File: src/rtl/cpu_pkg.sv
// Shared opcode, state and strobe definitions for the Mini SRC control sequencer.
// CU_MULDIV_EN enables the mul/div execute sequence; otherwise they decode as nop.
package cpu_pkg;

    localparam logic [4:0] OP_LD   = 5'b00000;
    localparam logic [4:0] OP_LDI  = 5'b00001;
    localparam logic [4:0] OP_ST   = 5'b00010;
    localparam logic [4:0] OP_ADD  = 5'b00011;
    localparam logic [4:0] OP_SUB  = 5'b00100;
    localparam logic [4:0] OP_SHR  = 5'b00101;
    localparam logic [4:0] OP_SHL  = 5'b00110;
    localparam logic [4:0] OP_ROR  = 5'b00111;
    localparam logic [4:0] OP_ROL  = 5'b01000;
    localparam logic [4:0] OP_AND  = 5'b01001;
    localparam logic [4:0] OP_OR   = 5'b01010;
    localparam logic [4:0] OP_ADDI = 5'b01011;
    localparam logic [4:0] OP_ANDI = 5'b01100;
    localparam logic [4:0] OP_ORI  = 5'b01101;
    localparam logic [4:0] OP_MUL  = 5'b01110;
    localparam logic [4:0] OP_DIV  = 5'b01111;
    localparam logic [4:0] OP_NEG  = 5'b10000;
    localparam logic [4:0] OP_NOT  = 5'b10001;
    localparam logic [4:0] OP_BRX  = 5'b10010;
    localparam logic [4:0] OP_JR   = 5'b10011;
    localparam logic [4:0] OP_IN   = 5'b10101;
    localparam logic [4:0] OP_OUT  = 5'b10110;
    localparam logic [4:0] OP_MFHI = 5'b10111;
    localparam logic [4:0] OP_MFLO = 5'b11000;
    localparam logic [4:0] OP_NOP  = 5'b11001;
    localparam logic [4:0] OP_HALT = 5'b11010;

    localparam logic [4:0] ALU_OP_ADD = OP_ADD;

    typedef enum logic [3:0] {
        ST_RST, ST_T0, ST_T1, ST_T2, ST_T3, ST_T4, ST_T5, ST_T6, ST_T7, ST_HALT
    } state_t;

    typedef struct packed {
        logic       pc_out;
        logic       mdr_out;
        logic       zlow_out;
        logic       zhigh_out;
        logic       lo_out;
        logic       hi_out;
        logic       inport_out;
        logic       ba_out;
        logic       c_out;
        logic       r_out;
        logic       pc_enable;
        logic       inc_pc;
        logic       mar_enable;
        logic       mdr_enable;
        logic       mdr_read;
        logic       ram_write;
        logic       ir_enable;
        logic       y_enable;
        logic       zlow_in;
        logic       zhigh_in;
        logic       hi_enable;
        logic       lo_enable;
        logic       r_in;
        logic       con_enable;
        logic       outport_enable;
        logic       gra;
        logic       grb;
        logic       grc;
        logic [4:0] alu_op;
        logic       run;
    } strobes_t;

    // Number of execute steps (T3 onward) before returning to T0.
    function automatic logic [2:0] exec_cycles(input logic [4:0] op);
        logic [2:0] n;
        case (op)
            OP_LD, OP_ST:                                   n = 3'd5;
            OP_LDI, OP_ADD, OP_SUB, OP_SHR, OP_SHL, OP_ROR,
            OP_ROL, OP_AND, OP_OR, OP_ADDI, OP_ANDI, OP_ORI: n = 3'd3;
            OP_NEG, OP_NOT:                                 n = 3'd2;
            OP_BRX:                                         n = 3'd4;
`ifdef CU_MULDIV_EN
            OP_MUL, OP_DIV:                                 n = 3'd4;
`endif
            default:                                        n = 3'd1;
        endcase
        return n;
    endfunction

endpackage

File: src/rtl/cu_step_decode.sv
// Combinational map from {state, opcode, CON_FF} to the full datapath strobe set.
// CU_MULDIV_EN selects whether mul/div get their own execute steps.
import cpu_pkg::*;

module cu_step_decode (
    input  state_t     state,
    input  logic [4:0] opcode,
    input  logic       con_ff,
    output strobes_t   strobes
);

    always_comb begin
        strobes     = '0;
        strobes.run = 1'b1;
        case (state)
            ST_T0: begin
                strobes.pc_out = 1'b1; strobes.mar_enable = 1'b1;
                strobes.inc_pc = 1'b1; strobes.zlow_in    = 1'b1;
            end
            ST_T1: begin
                strobes.zlow_out = 1'b1; strobes.pc_enable  = 1'b1;
                strobes.mdr_read = 1'b1; strobes.mdr_enable = 1'b1;
            end
            ST_T2: begin
                strobes.mdr_out = 1'b1; strobes.ir_enable = 1'b1;
            end
            ST_T3: begin
                case (opcode)
                    OP_ADD, OP_SUB, OP_SHR, OP_SHL, OP_ROR, OP_ROL, OP_AND, OP_OR,
                    OP_ADDI, OP_ANDI, OP_ORI: begin
                        strobes.grb = 1'b1; strobes.r_out = 1'b1; strobes.y_enable = 1'b1;
                    end
                    OP_LDI, OP_LD, OP_ST: begin
                        strobes.grb = 1'b1; strobes.ba_out = 1'b1; strobes.y_enable = 1'b1;
                    end
                    OP_NEG, OP_NOT: begin
                        strobes.grb = 1'b1; strobes.r_out = 1'b1;
                        strobes.alu_op = opcode; strobes.zlow_in = 1'b1;
                    end
`ifdef CU_MULDIV_EN
                    OP_MUL, OP_DIV: begin
                        strobes.gra = 1'b1; strobes.r_out = 1'b1; strobes.y_enable = 1'b1;
                    end
`endif
                    OP_BRX: begin
                        strobes.gra = 1'b1; strobes.r_out = 1'b1; strobes.con_enable = 1'b1;
                    end
                    OP_JR: begin
                        strobes.gra = 1'b1; strobes.r_out = 1'b1; strobes.pc_enable = 1'b1;
                    end
                    OP_IN: begin
                        strobes.inport_out = 1'b1; strobes.gra = 1'b1; strobes.r_in = 1'b1;
                    end
                    OP_OUT: begin
                        strobes.gra = 1'b1; strobes.r_out = 1'b1; strobes.outport_enable = 1'b1;
                    end
                    OP_MFHI: begin
                        strobes.hi_out = 1'b1; strobes.gra = 1'b1; strobes.r_in = 1'b1;
                    end
                    OP_MFLO: begin
                        strobes.lo_out = 1'b1; strobes.gra = 1'b1; strobes.r_in = 1'b1;
                    end
                    default: ;
                endcase
            end
            ST_T4: begin
                case (opcode)
                    OP_ADD, OP_SUB, OP_SHR, OP_SHL, OP_ROR, OP_ROL, OP_AND, OP_OR: begin
                        strobes.grc = 1'b1; strobes.r_out = 1'b1;
                        strobes.alu_op = opcode; strobes.zlow_in = 1'b1;
                    end
                    OP_ADDI, OP_ANDI, OP_ORI: begin
                        strobes.c_out = 1'b1; strobes.alu_op = opcode; strobes.zlow_in = 1'b1;
                    end
                    OP_LDI, OP_LD, OP_ST: begin
                        strobes.c_out = 1'b1; strobes.alu_op = ALU_OP_ADD; strobes.zlow_in = 1'b1;
                    end
                    OP_NEG, OP_NOT: begin
                        strobes.zlow_out = 1'b1; strobes.gra = 1'b1; strobes.r_in = 1'b1;
                    end
`ifdef CU_MULDIV_EN
                    OP_MUL, OP_DIV: begin
                        strobes.grb = 1'b1; strobes.r_out = 1'b1; strobes.alu_op = opcode;
                        strobes.zhigh_in = 1'b1; strobes.zlow_in = 1'b1;
                    end
`endif
                    OP_BRX: begin
                        strobes.pc_out = 1'b1; strobes.y_enable = 1'b1;
                    end
                    default: ;
                endcase
            end
            ST_T5: begin
                case (opcode)
                    OP_ADD, OP_SUB, OP_SHR, OP_SHL, OP_ROR, OP_ROL, OP_AND, OP_OR,
                    OP_ADDI, OP_ANDI, OP_ORI, OP_LDI: begin
                        strobes.zlow_out = 1'b1; strobes.gra = 1'b1; strobes.r_in = 1'b1;
                    end
                    OP_LD, OP_ST: begin
                        strobes.zlow_out = 1'b1; strobes.mar_enable = 1'b1;
                    end
`ifdef CU_MULDIV_EN
                    OP_MUL, OP_DIV: begin
                        strobes.zlow_out = 1'b1; strobes.lo_enable = 1'b1;
                    end
`endif
                    OP_BRX: begin
                        strobes.c_out = 1'b1; strobes.alu_op = ALU_OP_ADD; strobes.zlow_in = 1'b1;
                    end
                    default: ;
                endcase
            end
            ST_T6: begin
                case (opcode)
                    OP_LD: begin
                        strobes.mdr_read = 1'b1; strobes.mdr_enable = 1'b1;
                    end
                    // Store path: register value goes onto the bus, MDR loads from bus.
                    OP_ST: begin
                        strobes.gra = 1'b1; strobes.r_out = 1'b1; strobes.mdr_enable = 1'b1;
                    end
`ifdef CU_MULDIV_EN
                    OP_MUL, OP_DIV: begin
                        strobes.zhigh_out = 1'b1; strobes.hi_enable = 1'b1;
                    end
`endif
                    OP_BRX: begin
                        strobes.zlow_out  = con_ff;
                        strobes.pc_enable = con_ff;
                    end
                    default: ;
                endcase
            end
            ST_T7: begin
                case (opcode)
                    OP_LD: begin
                        strobes.mdr_out = 1'b1; strobes.gra = 1'b1; strobes.r_in = 1'b1;
                    end
                    OP_ST: strobes.ram_write = 1'b1;
                    default: ;
                endcase
            end
            ST_HALT: strobes.run = 1'b0;
            default: ;
        endcase
    end

endmodule

File: src/rtl/control_unit.sv
// Hardwired Mini SRC control sequencer: T0..T7 step register plus Moore strobe decode.
// CU_MULDIV_EN (see cpu_pkg) enables the mul/div execute sequence.
import cpu_pkg::*;

module control_unit (
    input  logic        Clock,
    input  logic        Clear,
    input  logic [31:0] IR,
    input  logic        CON_FF,
    output logic        PCout,
    output logic        MDRout,
    output logic        ZLowout,
    output logic        ZHighout,
    output logic        LOout,
    output logic        HIout,
    output logic        InPortout,
    output logic        BAout,
    output logic        Cout,
    output logic        R_out,
    output logic        PC_enable,
    output logic        IncPC,
    output logic        MAR_enable,
    output logic        MDR_enable,
    output logic        MDR_read,
    output logic        RAM_write,
    output logic        IR_enable,
    output logic        Y_enable,
    output logic        ZLowIn,
    output logic        ZHighIn,
    output logic        HI_enable,
    output logic        LO_enable,
    output logic        R_in,
    output logic        CON_enable,
    output logic        OutPort_enable,
    output logic        Gra,
    output logic        Grb,
    output logic        Grc,
    output logic [4:0]  ALU_op,
    output logic        Run
);

    state_t     state_reg;
    state_t     state_next;
    strobes_t   strobes;
    logic [4:0] opcode;
    logic [2:0] n_exec;
    logic       unused_ir;

    assign opcode    = IR[31:27];
    assign n_exec    = exec_cycles(opcode);
    assign unused_ir = ^IR[26:0];

    always_ff @(posedge Clock or posedge Clear) begin
        if (Clear) state_reg <= ST_RST;
        else       state_reg <= state_next;
    end

    // Each execute step returns to T0 once the opcode's step count is used up.
    always_comb begin
        state_next = ST_RST;
        case (state_reg)
            ST_RST:  state_next = ST_T0;
            ST_T0:   state_next = ST_T1;
            ST_T1:   state_next = ST_T2;
            ST_T2:   state_next = ST_T3;
            ST_T3:   state_next = (opcode == OP_HALT) ? ST_HALT :
                                  (n_exec == 3'd1)    ? ST_T0   : ST_T4;
            ST_T4:   state_next = (n_exec == 3'd2) ? ST_T0 : ST_T5;
            ST_T5:   state_next = (n_exec == 3'd3) ? ST_T0 : ST_T6;
            ST_T6:   state_next = (n_exec == 3'd4) ? ST_T0 : ST_T7;
            ST_T7:   state_next = ST_T0;
            ST_HALT: state_next = ST_HALT;
            default: state_next = ST_RST;
        endcase
    end

    cu_step_decode u_decode (
        .state   (state_reg),
        .opcode  (opcode),
        .con_ff  (CON_FF),
        .strobes (strobes)
    );

    always_comb begin
        PCout          = strobes.pc_out;
        MDRout         = strobes.mdr_out;
        ZLowout        = strobes.zlow_out;
        ZHighout       = strobes.zhigh_out;
        LOout          = strobes.lo_out;
        HIout          = strobes.hi_out;
        InPortout      = strobes.inport_out;
        BAout          = strobes.ba_out;
        Cout           = strobes.c_out;
        R_out          = strobes.r_out;
        PC_enable      = strobes.pc_enable;
        IncPC          = strobes.inc_pc;
        MAR_enable     = strobes.mar_enable;
        MDR_enable     = strobes.mdr_enable;
        MDR_read       = strobes.mdr_read;
        RAM_write      = strobes.ram_write;
        IR_enable      = strobes.ir_enable;
        Y_enable       = strobes.y_enable;
        ZLowIn         = strobes.zlow_in;
        ZHighIn        = strobes.zhigh_in;
        HI_enable      = strobes.hi_enable;
        LO_enable      = strobes.lo_enable;
        R_in           = strobes.r_in;
        CON_enable     = strobes.con_enable;
        OutPort_enable = strobes.outport_enable;
        Gra            = strobes.gra;
        Grb            = strobes.grb;
        Grc            = strobes.grc;
        ALU_op         = strobes.alu_op;
        Run            = strobes.run;
    end

endmodule

File: config.mk
export PLATFORM = ihp-sg13g2
export DESIGN_NAME = control_unit
export DESIGN_NICKNAME = d
export VERILOG_FILES = /design/src/rtl/cpu_pkg.sv /design/src/rtl/cu_step_decode.sv /design/src/rtl/control_unit.sv
export SDC_FILE = /design/constraint.sdc
export NUM_CORES = 1
export LEC_CHECK = 0
export BUFFER_PORTS_ARGS = -buffer_cell sg13g2_buf_1
export CAP_MARGIN = 20
export CORE_ASPECT_RATIO = 0.9
export CORE_MARGIN = 24
export CORE_UTILIZATION = 43
export CTS_CLUSTER_SIZE = 8
export DETAILED_ROUTE_END_ITERATION = 7
export PLACE_DENSITY = 0.87
export SETUP_SLACK_MARGIN = 0.4
export SYNTH_ARGS = -nofsm -noshare
export SYNTH_HDL_FRONTEND = slang
export SYNTH_SLANG_ARGS = --single-unit
File: constraint.sdc
create_clock -name Clock -period 0.9 [get_ports Clock]
set_clock_uncertainty 0.2 [all_clocks]
set_input_delay 0.045 -clock Clock [delete_from_list [all_inputs] [get_ports Clock]]
set_output_delay 0.045 -clock Clock [all_outputs]
set_load 0.005 [all_outputs]
==> results of run 1 <==
[area by class of cell]
type / instances / area, um2
fill: 204 / 1240
multi-input combinational: 135 / 1420
inverter: 8 / 43.5
timing repair buffer: 132 / 1230
sequential: 4 / 203
clock buffer: 4 / 50.8
tie: 4 / 29.0
[metal layers]
metal   vias to the layer above  global-route usage  routed length [um]
Metal4                        2            0.000721                 429
Metal1                      813                   -                   -
Metal2                      755               0.169                3210
Metal3                       90               0.102                2810
Metal5                        -                   0                   6
[where the power goes]
part	total, W	switching [W]	internal (W)
Combinational	0.000154	0.0000893	0.0000651
Sequential	0.000229	0	0.000229
Clock	0.000186	0.0000526	0.000133
Total	0.000569	0.000142	0.000427
[cell usage after synthesis]
| library cell | instances |
|---|---|
| o21ai_1 | 20 |
| a21oi_1 | 12 |
| nand2_1 | 12 |
| nand3_1 | 12 |
| and2_1 | 9 |
| nand4_1 | 9 |
| inv_1 | 8 |
| nor2_1 | 8 |
| nor2b_1 | 8 |
| buf_8 | 6 |
| nor3_1 | 6 |
| or2_1 | 5 |
| a21o_1 | 4 |
| buf_1 | 4 |
| dfrbpq_1 | 4 |
| nand2b_1 | 4 |
| nor2b_2 | 4 |
| and3_1 | 3 |
| buf_2 | 3 |
| nand2_2 | 3 |
| nand3b_1 | 3 |
| and4_1 | 2 |
| buf_16 | 2 |
| buf_4 | 2 |
| nand2b_2 | 2 |
| nor2_2 | 2 |
| nor4_2 | 2 |
| or3_1 | 2 |
| a22oi_1 | 1 |
| mux2_1 | 1 |
| or4_1 | 1 |
| tielo | 1 |
[path summary, 6_finish.rpt]
check	from	end	slack [ns]	cells after the start
setup / recovery	state_reg[2]$_DFF_PP0_	Gra	-0.41	6
hold / removal	Clear	state_reg[2]$_DFF_PP0_	-0.04	2
setup reg to reg	state_reg[2]$_DFF_PP0_	state_reg[2]$_DFF_PP0_	-0.27	7
hold reg to reg	state_reg[3]$_DFF_PP0_	state_reg[1]$_DFF_PP0_	0.23	2
max in group asynchronous	Clear	state_reg[0]$_DFF_PP0_	0.52	2
min in group Clock	IR[28]	state_reg[3]$_DFF_PP0_	0.12	5
[metrics by stage]
stage	worst slack (ns)	util	total power (W)	cells	hold slack (ns)
CTS	-0.367	0.669	0.000565	280	-0.0370
global placement	-0.219	0.622	0.000371	268	0.117
detailed placement	-0.240	0.622	0.000376	268	0.123
global route	-0.451	0.706	0.000596	287	-0.0166
floorplan	-0.0609	-	0.000342	168	0.0138
finish	-0.409	0.706	0.000569	287	-0.0405
[logic make-up after synthesis]
group                  Yosys count  share of synthesized area
flip-flops                       4                      0.103
other                            1                    0.00382
AND/OR/NAND/NOR                 97                      0.508
AO/OA/AOI/OAI                   37                      0.185
multiplexers                     1                    0.00955
buffers and inverters           25                      0.190
[critical path, stage by stage (launching register included)]
cell and delay (ns):
dfrbpq_2 0.21, nor2b_2 0.15, buf_8 0.11, nand4_1 0.15, o21ai_1 0.10, or3_1 0.12, buf_2 0.07
[what timing repair did]
action / 4_1_cts / 5_1_grt
setup endpoints to repair: 34 / 34
setup buffers: 8 / 7
hold endpoints to repair: 4 / 4
pin swaps: 12 / 16
resized for setup: 30 / 26
==> metrics.txt, run 1 <==
# diodes=0; cell taking the most area after synthesis=dfrbpq_1; Tap Count=0; fraction of layout cells with a size suffix above 1=0.331; status=finished, violations left; IO buf count=37; max cap viols=0; WL final=6460 um; most common cell after layout, fill and taps aside=buf_1; # setup viols final=34; total negative slack=-10.59 ns; # nets final=323; Ys Warns=1; post-route cell area=2970 um2; Worst IR Drop VDD=3.17 mV; vias in the first global route=1598; first-pass GRT wire length=10100 um; Post-route DRC=0; Slew HR=0.894; Clock Sinks=4; fraction of synthesized cell area taken by the top area cell type=0.103; Worst Tran Pin Value=0.266 ns; Startpoint Class=flop; failing checks=negative hold slack, negative setup slack; area of the mapped netlist=1900 um2; First-pass DRT Iterations=4; max reg flops=4; total CTS buffers=3; latest clock arrival within the worst-skew pair=0.15 ns; Die Area=13100 um2; H-Tree Depth=1; Final Wtd Congestion=0.521; Root Driver=buf_4; GRT Total Usage=0.0658; Tmin final=1.31 ns; total core area=4210 um2; syn avg cell area=11.5 um2; dpl hpwl=5100 um; hold_ws=-0.0405 ns; PD cells=191 nW/um2; Die Span X=118 um; starting density of the core=0.451; Via Count=1660; drt initial violations=183; clock-pin slew on the worst setup and hold paths=0.03 ns; crit path DAT=1.06 ns; Via density=5.78; Fmax=764 MHz; LEAKAGE=103 nW; CTS tree=done; final critical-path share of the clock period=1.45; pins over their fanout limit=0; Overflow after GRT=0; top cells by area, synth=dfrbpq_1, o21ai_1, buf_8, a21oi_1, nand3_1; worst setup margin=-0.409 ns; crit path kind=reg -> out; most frequent cells in the layout=buf_1, buf_2, o21ai_1, nand3_1, nand4_1; Crit. End Element=output port; Required @ worst endpoint=0.65 ns; Clock Path Buffers=2; register area share after synthesis=0.103; Layout area overhead=56.5%; Mapped Cells=165; Row Count=16; HP Class=in -> async; FF+latch count, synth=4; RSZ-0062 raised after global routing=true; Final Hold Viols=4; largest net degree at the start of global routing=9; max-slew violations=0; initial antenna violation count=0; area post-placement=2620 um2; Crit Path Max Fanout=7; routed length per placed instance=22.5 um; # IOs=69; Chip Height=111 um; DRT antenna net count=0; library cells used by synthesis=32
Note: power is estimated with default switching activity, not from simulation.
==> run 2: changes to the inputs <==
--- a/config.mk
+++ b/config.mk
@@ -7,13 +7,14 @@
 export LEC_CHECK = 0
 export BUFFER_PORTS_ARGS = -buffer_cell sg13g2_buf_1
 export CAP_MARGIN = 20
-export CORE_ASPECT_RATIO = 0.9
 export CORE_MARGIN = 24
-export CORE_UTILIZATION = 43
+export CORE_UTILIZATION = 42
 export CTS_CLUSTER_SIZE = 8
 export DETAILED_ROUTE_END_ITERATION = 7
 export PLACE_DENSITY = 0.87
 export SETUP_SLACK_MARGIN = 0.4
+export SLEW_MARGIN = 0
 export SYNTH_ARGS = -nofsm -noshare
 export SYNTH_HDL_FRONTEND = slang
+export SYNTH_HIERARCHICAL = 1
 export SYNTH_SLANG_ARGS = --single-unit
==> constraint.sdc (replaced) <==
create_clock -name Clock -period 0.9 [get_ports Clock]
set_clock_uncertainty 0.2 [all_clocks]
set_input_delay 0.18 -clock Clock [delete_from_list [all_inputs] [get_ports Clock]]
set_output_delay 0.18 -clock Clock [all_outputs]
set_load 0.005 [all_outputs]
==> run 2 against run 1 <==
Compared with the run above: the run ends with negative setup slack unresolved; area after synthesis fell by 6.2%; synthesized cell count did not move; clock-buffer cell count fell by 1; final area rose by 5.6%; sequential share of layout area fell by 0.36 points; combinational power rose to 12 times the previous value; flip-flop and latch count did not move; global-route usage fell by 0.26 points; sequential power rose by 90%; largest power group is now combinational cells; highest routed layer is now Metal4.
==> metrics.txt, run 2 <==
pins over their fanout limit=0; vias in the first global route=1494; post-route cell area=3140 um2; Layout area overhead=76.2%; DRT antenna net count=0; routed length per placed instance=22.6 um; CTS tree=done; Final Wtd Congestion=0.537; clock-pin slew on the worst setup and hold paths=0.03 ns; CP max stage delay=0.20 ns; GRT Total Usage=0.0632; Row Count=16; worst setup margin=-0.504 ns; Chip Height=113 um; initial antenna violation count=0; CP Buf/Inv Count=6; Overflow after GRT=0; H-Tree Depth=1; Main synth FF type=dfrbpq_1; max cap viols=0; fraction of synthesized cell area taken by the top area cell type=0.110; area of the multi-input gates=1500 um2; CP top delay family=buffers and inverters; largest family of logic cells by synthesized area=simple AND/OR/NAND/NOR gates; # nets final=318; crit path cell chain=buf_2 > buf_8 > buf_8 > nand2b_1 > inv_1 > o21ai_1 > buf_2 > o21ai_1 > buf_2; crit path kind=reg -> out; area of the mapped netlist=1780 um2; max reg flops=4; Tap Count=0; Crit Path Max Fanout=4; most frequent cells in the layout=buf_1, buf_2, buf_8, nand2b_1, nand3_1; library cells used by synthesis=31; largest net degree at the start of global routing=9; Die Area=12800 um2; Post-CTS Hold Buffers=0; Root Driver=buf_2; syn avg cell area=10.8 um2; fraction of layout cells with a size suffix above 1=0.402; Via Count=1633; Tmin final=1.40 ns; HP Class=in -> async; Clock Sinks=4; simple logic cell fraction of the synthesized area=0.575; crit path DAT=1.02 ns; total CTS buffers=3; Worst IR Drop VDD=7.44 mV; Ys Warns=4; max-slew violations=0; WL final=6340 um; fill cell count=166; First-pass DRT Iterations=4; xor-xnor portion of the synthesized cell area=0.0163; dpl hpwl=4190 um; Most Frequent Cell on Critical Path=buf_2; IO buf count=37; GR Layer Usage Metal3=0.0851; most common cell after layout, fill and taps aside=buf_1; area post-placement=2490 um2; Post-route DRC=0; grt Metal4 use=0; FF+latch count, synth=4; Top Usage Layer GRT=Metal2; register area=203 um2; Required @ worst endpoint=0.52 ns; Final Hold Viols=0; status=finished, violations left; Cells after DPL=256; LEAKAGE=80.6 nW; final core utilization=0.801; failing checks=negative setup slack; total core area=3920 um2; RSZ-0062 raised after global routing=true; Non-Filler Instances=281; Slew HR=0.910; Mapped Cells=165; starting density of the core=0.455; final critical-path share of the clock period=1.56; Compound-Gate Fraction of Synth Area=0.147; cell taking the most area after synthesis=dfrbpq_1; drt initial violations=182; Crit-path slowest cell=dfrbpq_2; Fmax=712 MHz; # diodes=0; multiplexer share of the synthesized area=0; # IOs=69; Startpoint Class=flop; PD cells=774 nW/um2; register area share after synthesis=0.110; # setup viols final=34; Worst Tran Pin Value=0.227 ns; Via density=5.81; latest clock arrival within the worst-skew pair=0.13 ns; Die Span X=113 um; top cells by area, synth=dfrbpq_1, nand2b_1, nor3_1, nand2_1, a21oi_1; Clock Path Buffers=2; Crit. End Element=output port; Synth top cells by count=nand2_1, nand2b_1, inv_1, nor3_1; Metal2 usage in global routing=0.179; Setup WS pre-CTS=-0.504 ns; first-pass GRT wire length=9330 um
-- run 2: changes by cell type after synthesis, moves of 3 or more --
cell and change:
nor4_1 +5, a22oi_1 +4, nand4_1 -4, nand2_2 -3, inv_1 +5, buf_8 -4
nor3_1 +6, nand2b_1 +10, o21ai_1 -11, nor2_1 +3
-- run 2: power by group --
part | switching, W | internal [W] | total (W)
Sequential | 0.0000667 | 0.000368 | 0.000435
Combinational | 0.000888 | 0.00100 | 0.00189
Clock | 0.0000391 | 0.0000648 | 0.000104
-- run 2: path summary, 6_finish.rpt --
| check | start | endpoint | slack (ns) | cells past startpoint |
|---|---|---|---|---|
| worst max-delay path | state_reg[3]$_DFF_PP0_ | PC_enable | -0.50 | 9 |
| worst min-delay path | Clear | state_reg[3]$_DFF_PP0_ | 0.06 | 2 |
| worst max register to register | state_reg[0]$_DFF_PP0_ | state_reg[2]$_DFF_PP0_ | -0.32 | 8 |
| worst min register to register | state_reg[1]$_DFF_PP0_ | state_reg[0]$_DFF_PP0_ | 0.31 | 3 |
| max in group asynchronous | Clear | state_reg[1]$_DFF_PP0_ | 0.42 | 2 |
| min in group Clock | IR[30] | state_reg[3]$_DFF_PP0_ | 0.20 | 4 |
-- run 2: logic make-up after synthesis --
group | after synthesis
AOI/OAI and AO/OA | 27
xor gates and xnor gates | 2
buffers and inverters | 24
DFF | 4
other | 1
and+or+nand+nor | 107
-- run 2: worst register-to-register path, stage delays in order (launching register included) --
cell and delay, ns:
dfrbpq_2 0.20, buf_8 0.08, buf_1 0.08, buf_8 0.08, buf_8 0.08, nand2_2 0.05, nor4_2 0.10, or4_1 0.15
nand3_1 0.08
-- run 2: final cells by class --
class / instances / area share
sequential: 4 / 0.0647
inverter: 13 / 0.0329
timing repair buffer: 121 / 0.406
tie: 4 / 0.00925
multi-input combinational: 136 / 0.478
clock buffer: 3 / 0.00867
-- run 2: timing repair --
item	4_1_cts	5_1_grt
hold endpoints to repair	0	0
pin swaps	32	16
gates resized for setup	68	26
endpoints found under the setup margin	38	34
setup buffers	13	9
-- run 2: per-stage QoR --
step	total power, W	hold WS [ns]	setup TNS [ns]
global route	0.00260	0.0544	-15.92
finish	0.00243	0.0605	-13.89
global placement	0.00169	0.241	-12.53
detailed placement	0.00172	0.254	-13.25
floorplan	0.00124	0.0808	-3.95
CTS	0.00213	0.0606	-12.94
-- run 2: per-layer routing --
metal   vias up  wire [um]
Metal2      721       3510
Metal4        0        440
Metal1      800          -
Metal3      112       2390
Metal5        -          0
==> run 3: changes to the inputs <==
--- a/config.mk
+++ b/config.mk
@@ -7,7 +7,7 @@
 export LEC_CHECK = 0
 export BUFFER_PORTS_ARGS = -buffer_cell sg13g2_buf_1
 export CAP_MARGIN = 20
-export CORE_MARGIN = 24
+export CORE_MARGIN = 30
 export CORE_UTILIZATION = 42
 export CTS_CLUSTER_SIZE = 8
 export DETAILED_ROUTE_END_ITERATION = 7
==> run 3 against run 2 <==
Compared with the run above: the flow still finishes with violations (negative setup slack); core utilization is 8.3 points lower; fmax up 2.1%; final area is 4.8% lower; hold slack lost 0.0031 ns; register-to-register slack gained 0.11 ns; clock power is essentially flat; routed wire length is 1.2% higher; worst setup slack improved by 0.030 ns; sequential power increased by 3%; critical path type unchanged; largest power group unchanged.
==> metrics.txt, run 3 (synthesized netlist as in run 2, its figures left out) <==
Post-CTS Hold Buffers=0; WL final=6420 um; Via density=5.79; largest net degree at the start of global routing=9; dpl hpwl=4440 um; Crit Path Max Fanout=6; status=finished, violations left; Crit-path slowest cell=dfrbpq_2; IO buf count=37; CP max stage delay=0.20 ns; Cells after DPL=253; crit path from=state_reg[3]$_DFF_PP0_; First-pass DRT Iterations=4; Final Hold Viols=0; Startpoint Class=flop; final core utilization=0.718; Non-Filler Instances=275; total CTS buffers=3; crit path kind=reg -> out; CTS tree=done; LEAKAGE=101 nW; # setup viols final=34; max reg flops=4; CP Buf/Inv Count=2; # nets final=312; Worst IR Drop VDD=6.87 mV; crit path DAT=0.99 ns; clock-pin slew on the worst setup and hold paths=0.03 ns; Clock Sinks=4; Tmin final=1.37 ns; hold_ws=0.0575 ns; H-Tree Depth=1; max cap viols=0; HP Class=in -> async; # IOs=69; Post-route DRC=0; PD cells=755 nW/um2; GRT Total Usage=0.0473; DRT antenna net count=0; pins over their fanout limit=0; Row Count=17; most common cell after layout, fill and taps aside=buf_1; Die Area=15700 um2; failing checks=negative setup slack; routed length per placed instance=23.4 um; # diodes=0; final critical-path share of the clock period=1.53; Overflow after GRT=0; Final Wtd Congestion=0.528; total core area=4160 um2; Tap Count=0; Layout area overhead=67.7%; starting density of the core=0.428; Root Driver=buf_2; Worst Tran Pin Value=0.176 ns; Required @ worst endpoint=0.52 ns; worst setup margin=-0.475 ns; Clock Path Buffers=2; most frequent cells in the layout=buf_1, buf_2, inv_1; Crit. End Element=output port; vias in the first global route=1333; max-slew violations=0; RSZ-0062 raised after global routing=true; Die Span X=125 um; latest clock arrival within the worst-skew pair=0.13 ns; CP top delay family=simple AND/OR/NAND/NOR gates; crit path cell chain=nand2b_2 > nor4_2 > buf_1 > a22oi_1 > nand3_1 > buf_2; Chip Height=125 um; worst r2r src=state_reg[0]$_DFF_PP0_; Fmax=728 MHz; Slew HR=0.930; first-pass GRT wire length=8500 um; fraction of layout cells with a size suffix above 1=0.345; Via Count=1591; drt initial violations=105; initial antenna violation count=0
==> run 3: cell types whose count changed in the layout (fill, tap and decap cells not counted), sizes merged <==
cell / delta
buf: -6
==> run 3: metrics by stage <==
stage,setup slack (ns),area (um2),setup TNS [ns],total power [W]
global placement,-0.465,2430,-12.16,0.00161
detailed placement,-0.493,2430,-12.97,0.00167
floorplan,-0.255,1930,-3.95,0.00124
global route,-0.548,2990,-15.30,0.00240
CTS,-0.452,2840,-12.38,0.00198
finish,-0.475,2990,-13.35,0.00226
==> run 3: layer usage <==
metal / track usage / wire (um)
Metal4: 0 / 385
Metal3: 0.0619 / 2310
Metal5: 0 / 0
Metal2: 0.136 / 3730
==> run 3: path summary, 6_finish.rpt <==
| path | to | slack [ns] | cells past startpoint |
|---|---|---|---|
| worst max-delay path | ZLowout | -0.47 | 6 |
| worst min-delay path | state_reg[3]$_DFF_PP0_ | 0.06 | 2 |
| worst max register to register | state_reg[2]$_DFF_PP0_ | -0.21 | 6 |
| worst min register to register | state_reg[0]$_DFF_PP0_ | 0.29 | 3 |
| max in group asynchronous | state_reg[2]$_DFF_PP0_ | 0.42 | 2 |
| min in group Clock | state_reg[3]$_DFF_PP0_ | 0.20 | 4 |
==> run 3: area by class of cell <==
cell class                      count  area (um2)
Timing Repair Buffer              115        1150
Inverter                           13        99.8
Multi-Input combinational cell    136        1480
Sequential cell                     4         203
Tie cell                            4        29.0
Clock buffer                        3        27.2
Fill cell                         200        1180
==> run 3: repair_timing <==
item                                    CTS  global route
setup buffers                            10             9
gates resized for setup                  65            17
pin swaps                                23            15
endpoints found under the setup margin   38            34
==> run 3: power by group <==
group          total (W)  switching (W)  internal, W
logic            0.00170       0.000850     0.000851
clock network   0.000107      0.0000424    0.0000649
registers       0.000447      0.0000791     0.000368
total            0.00226       0.000972      0.00128
==> run 3: worst register-to-register path, stage by stage (launching register included) <==
cell      delay (ns)
dfrbpq_2        0.24
buf_2           0.11
buf_8           0.08
nand2_2         0.05
nor4_2          0.09
or4_1           0.15
nand3_1         0.07
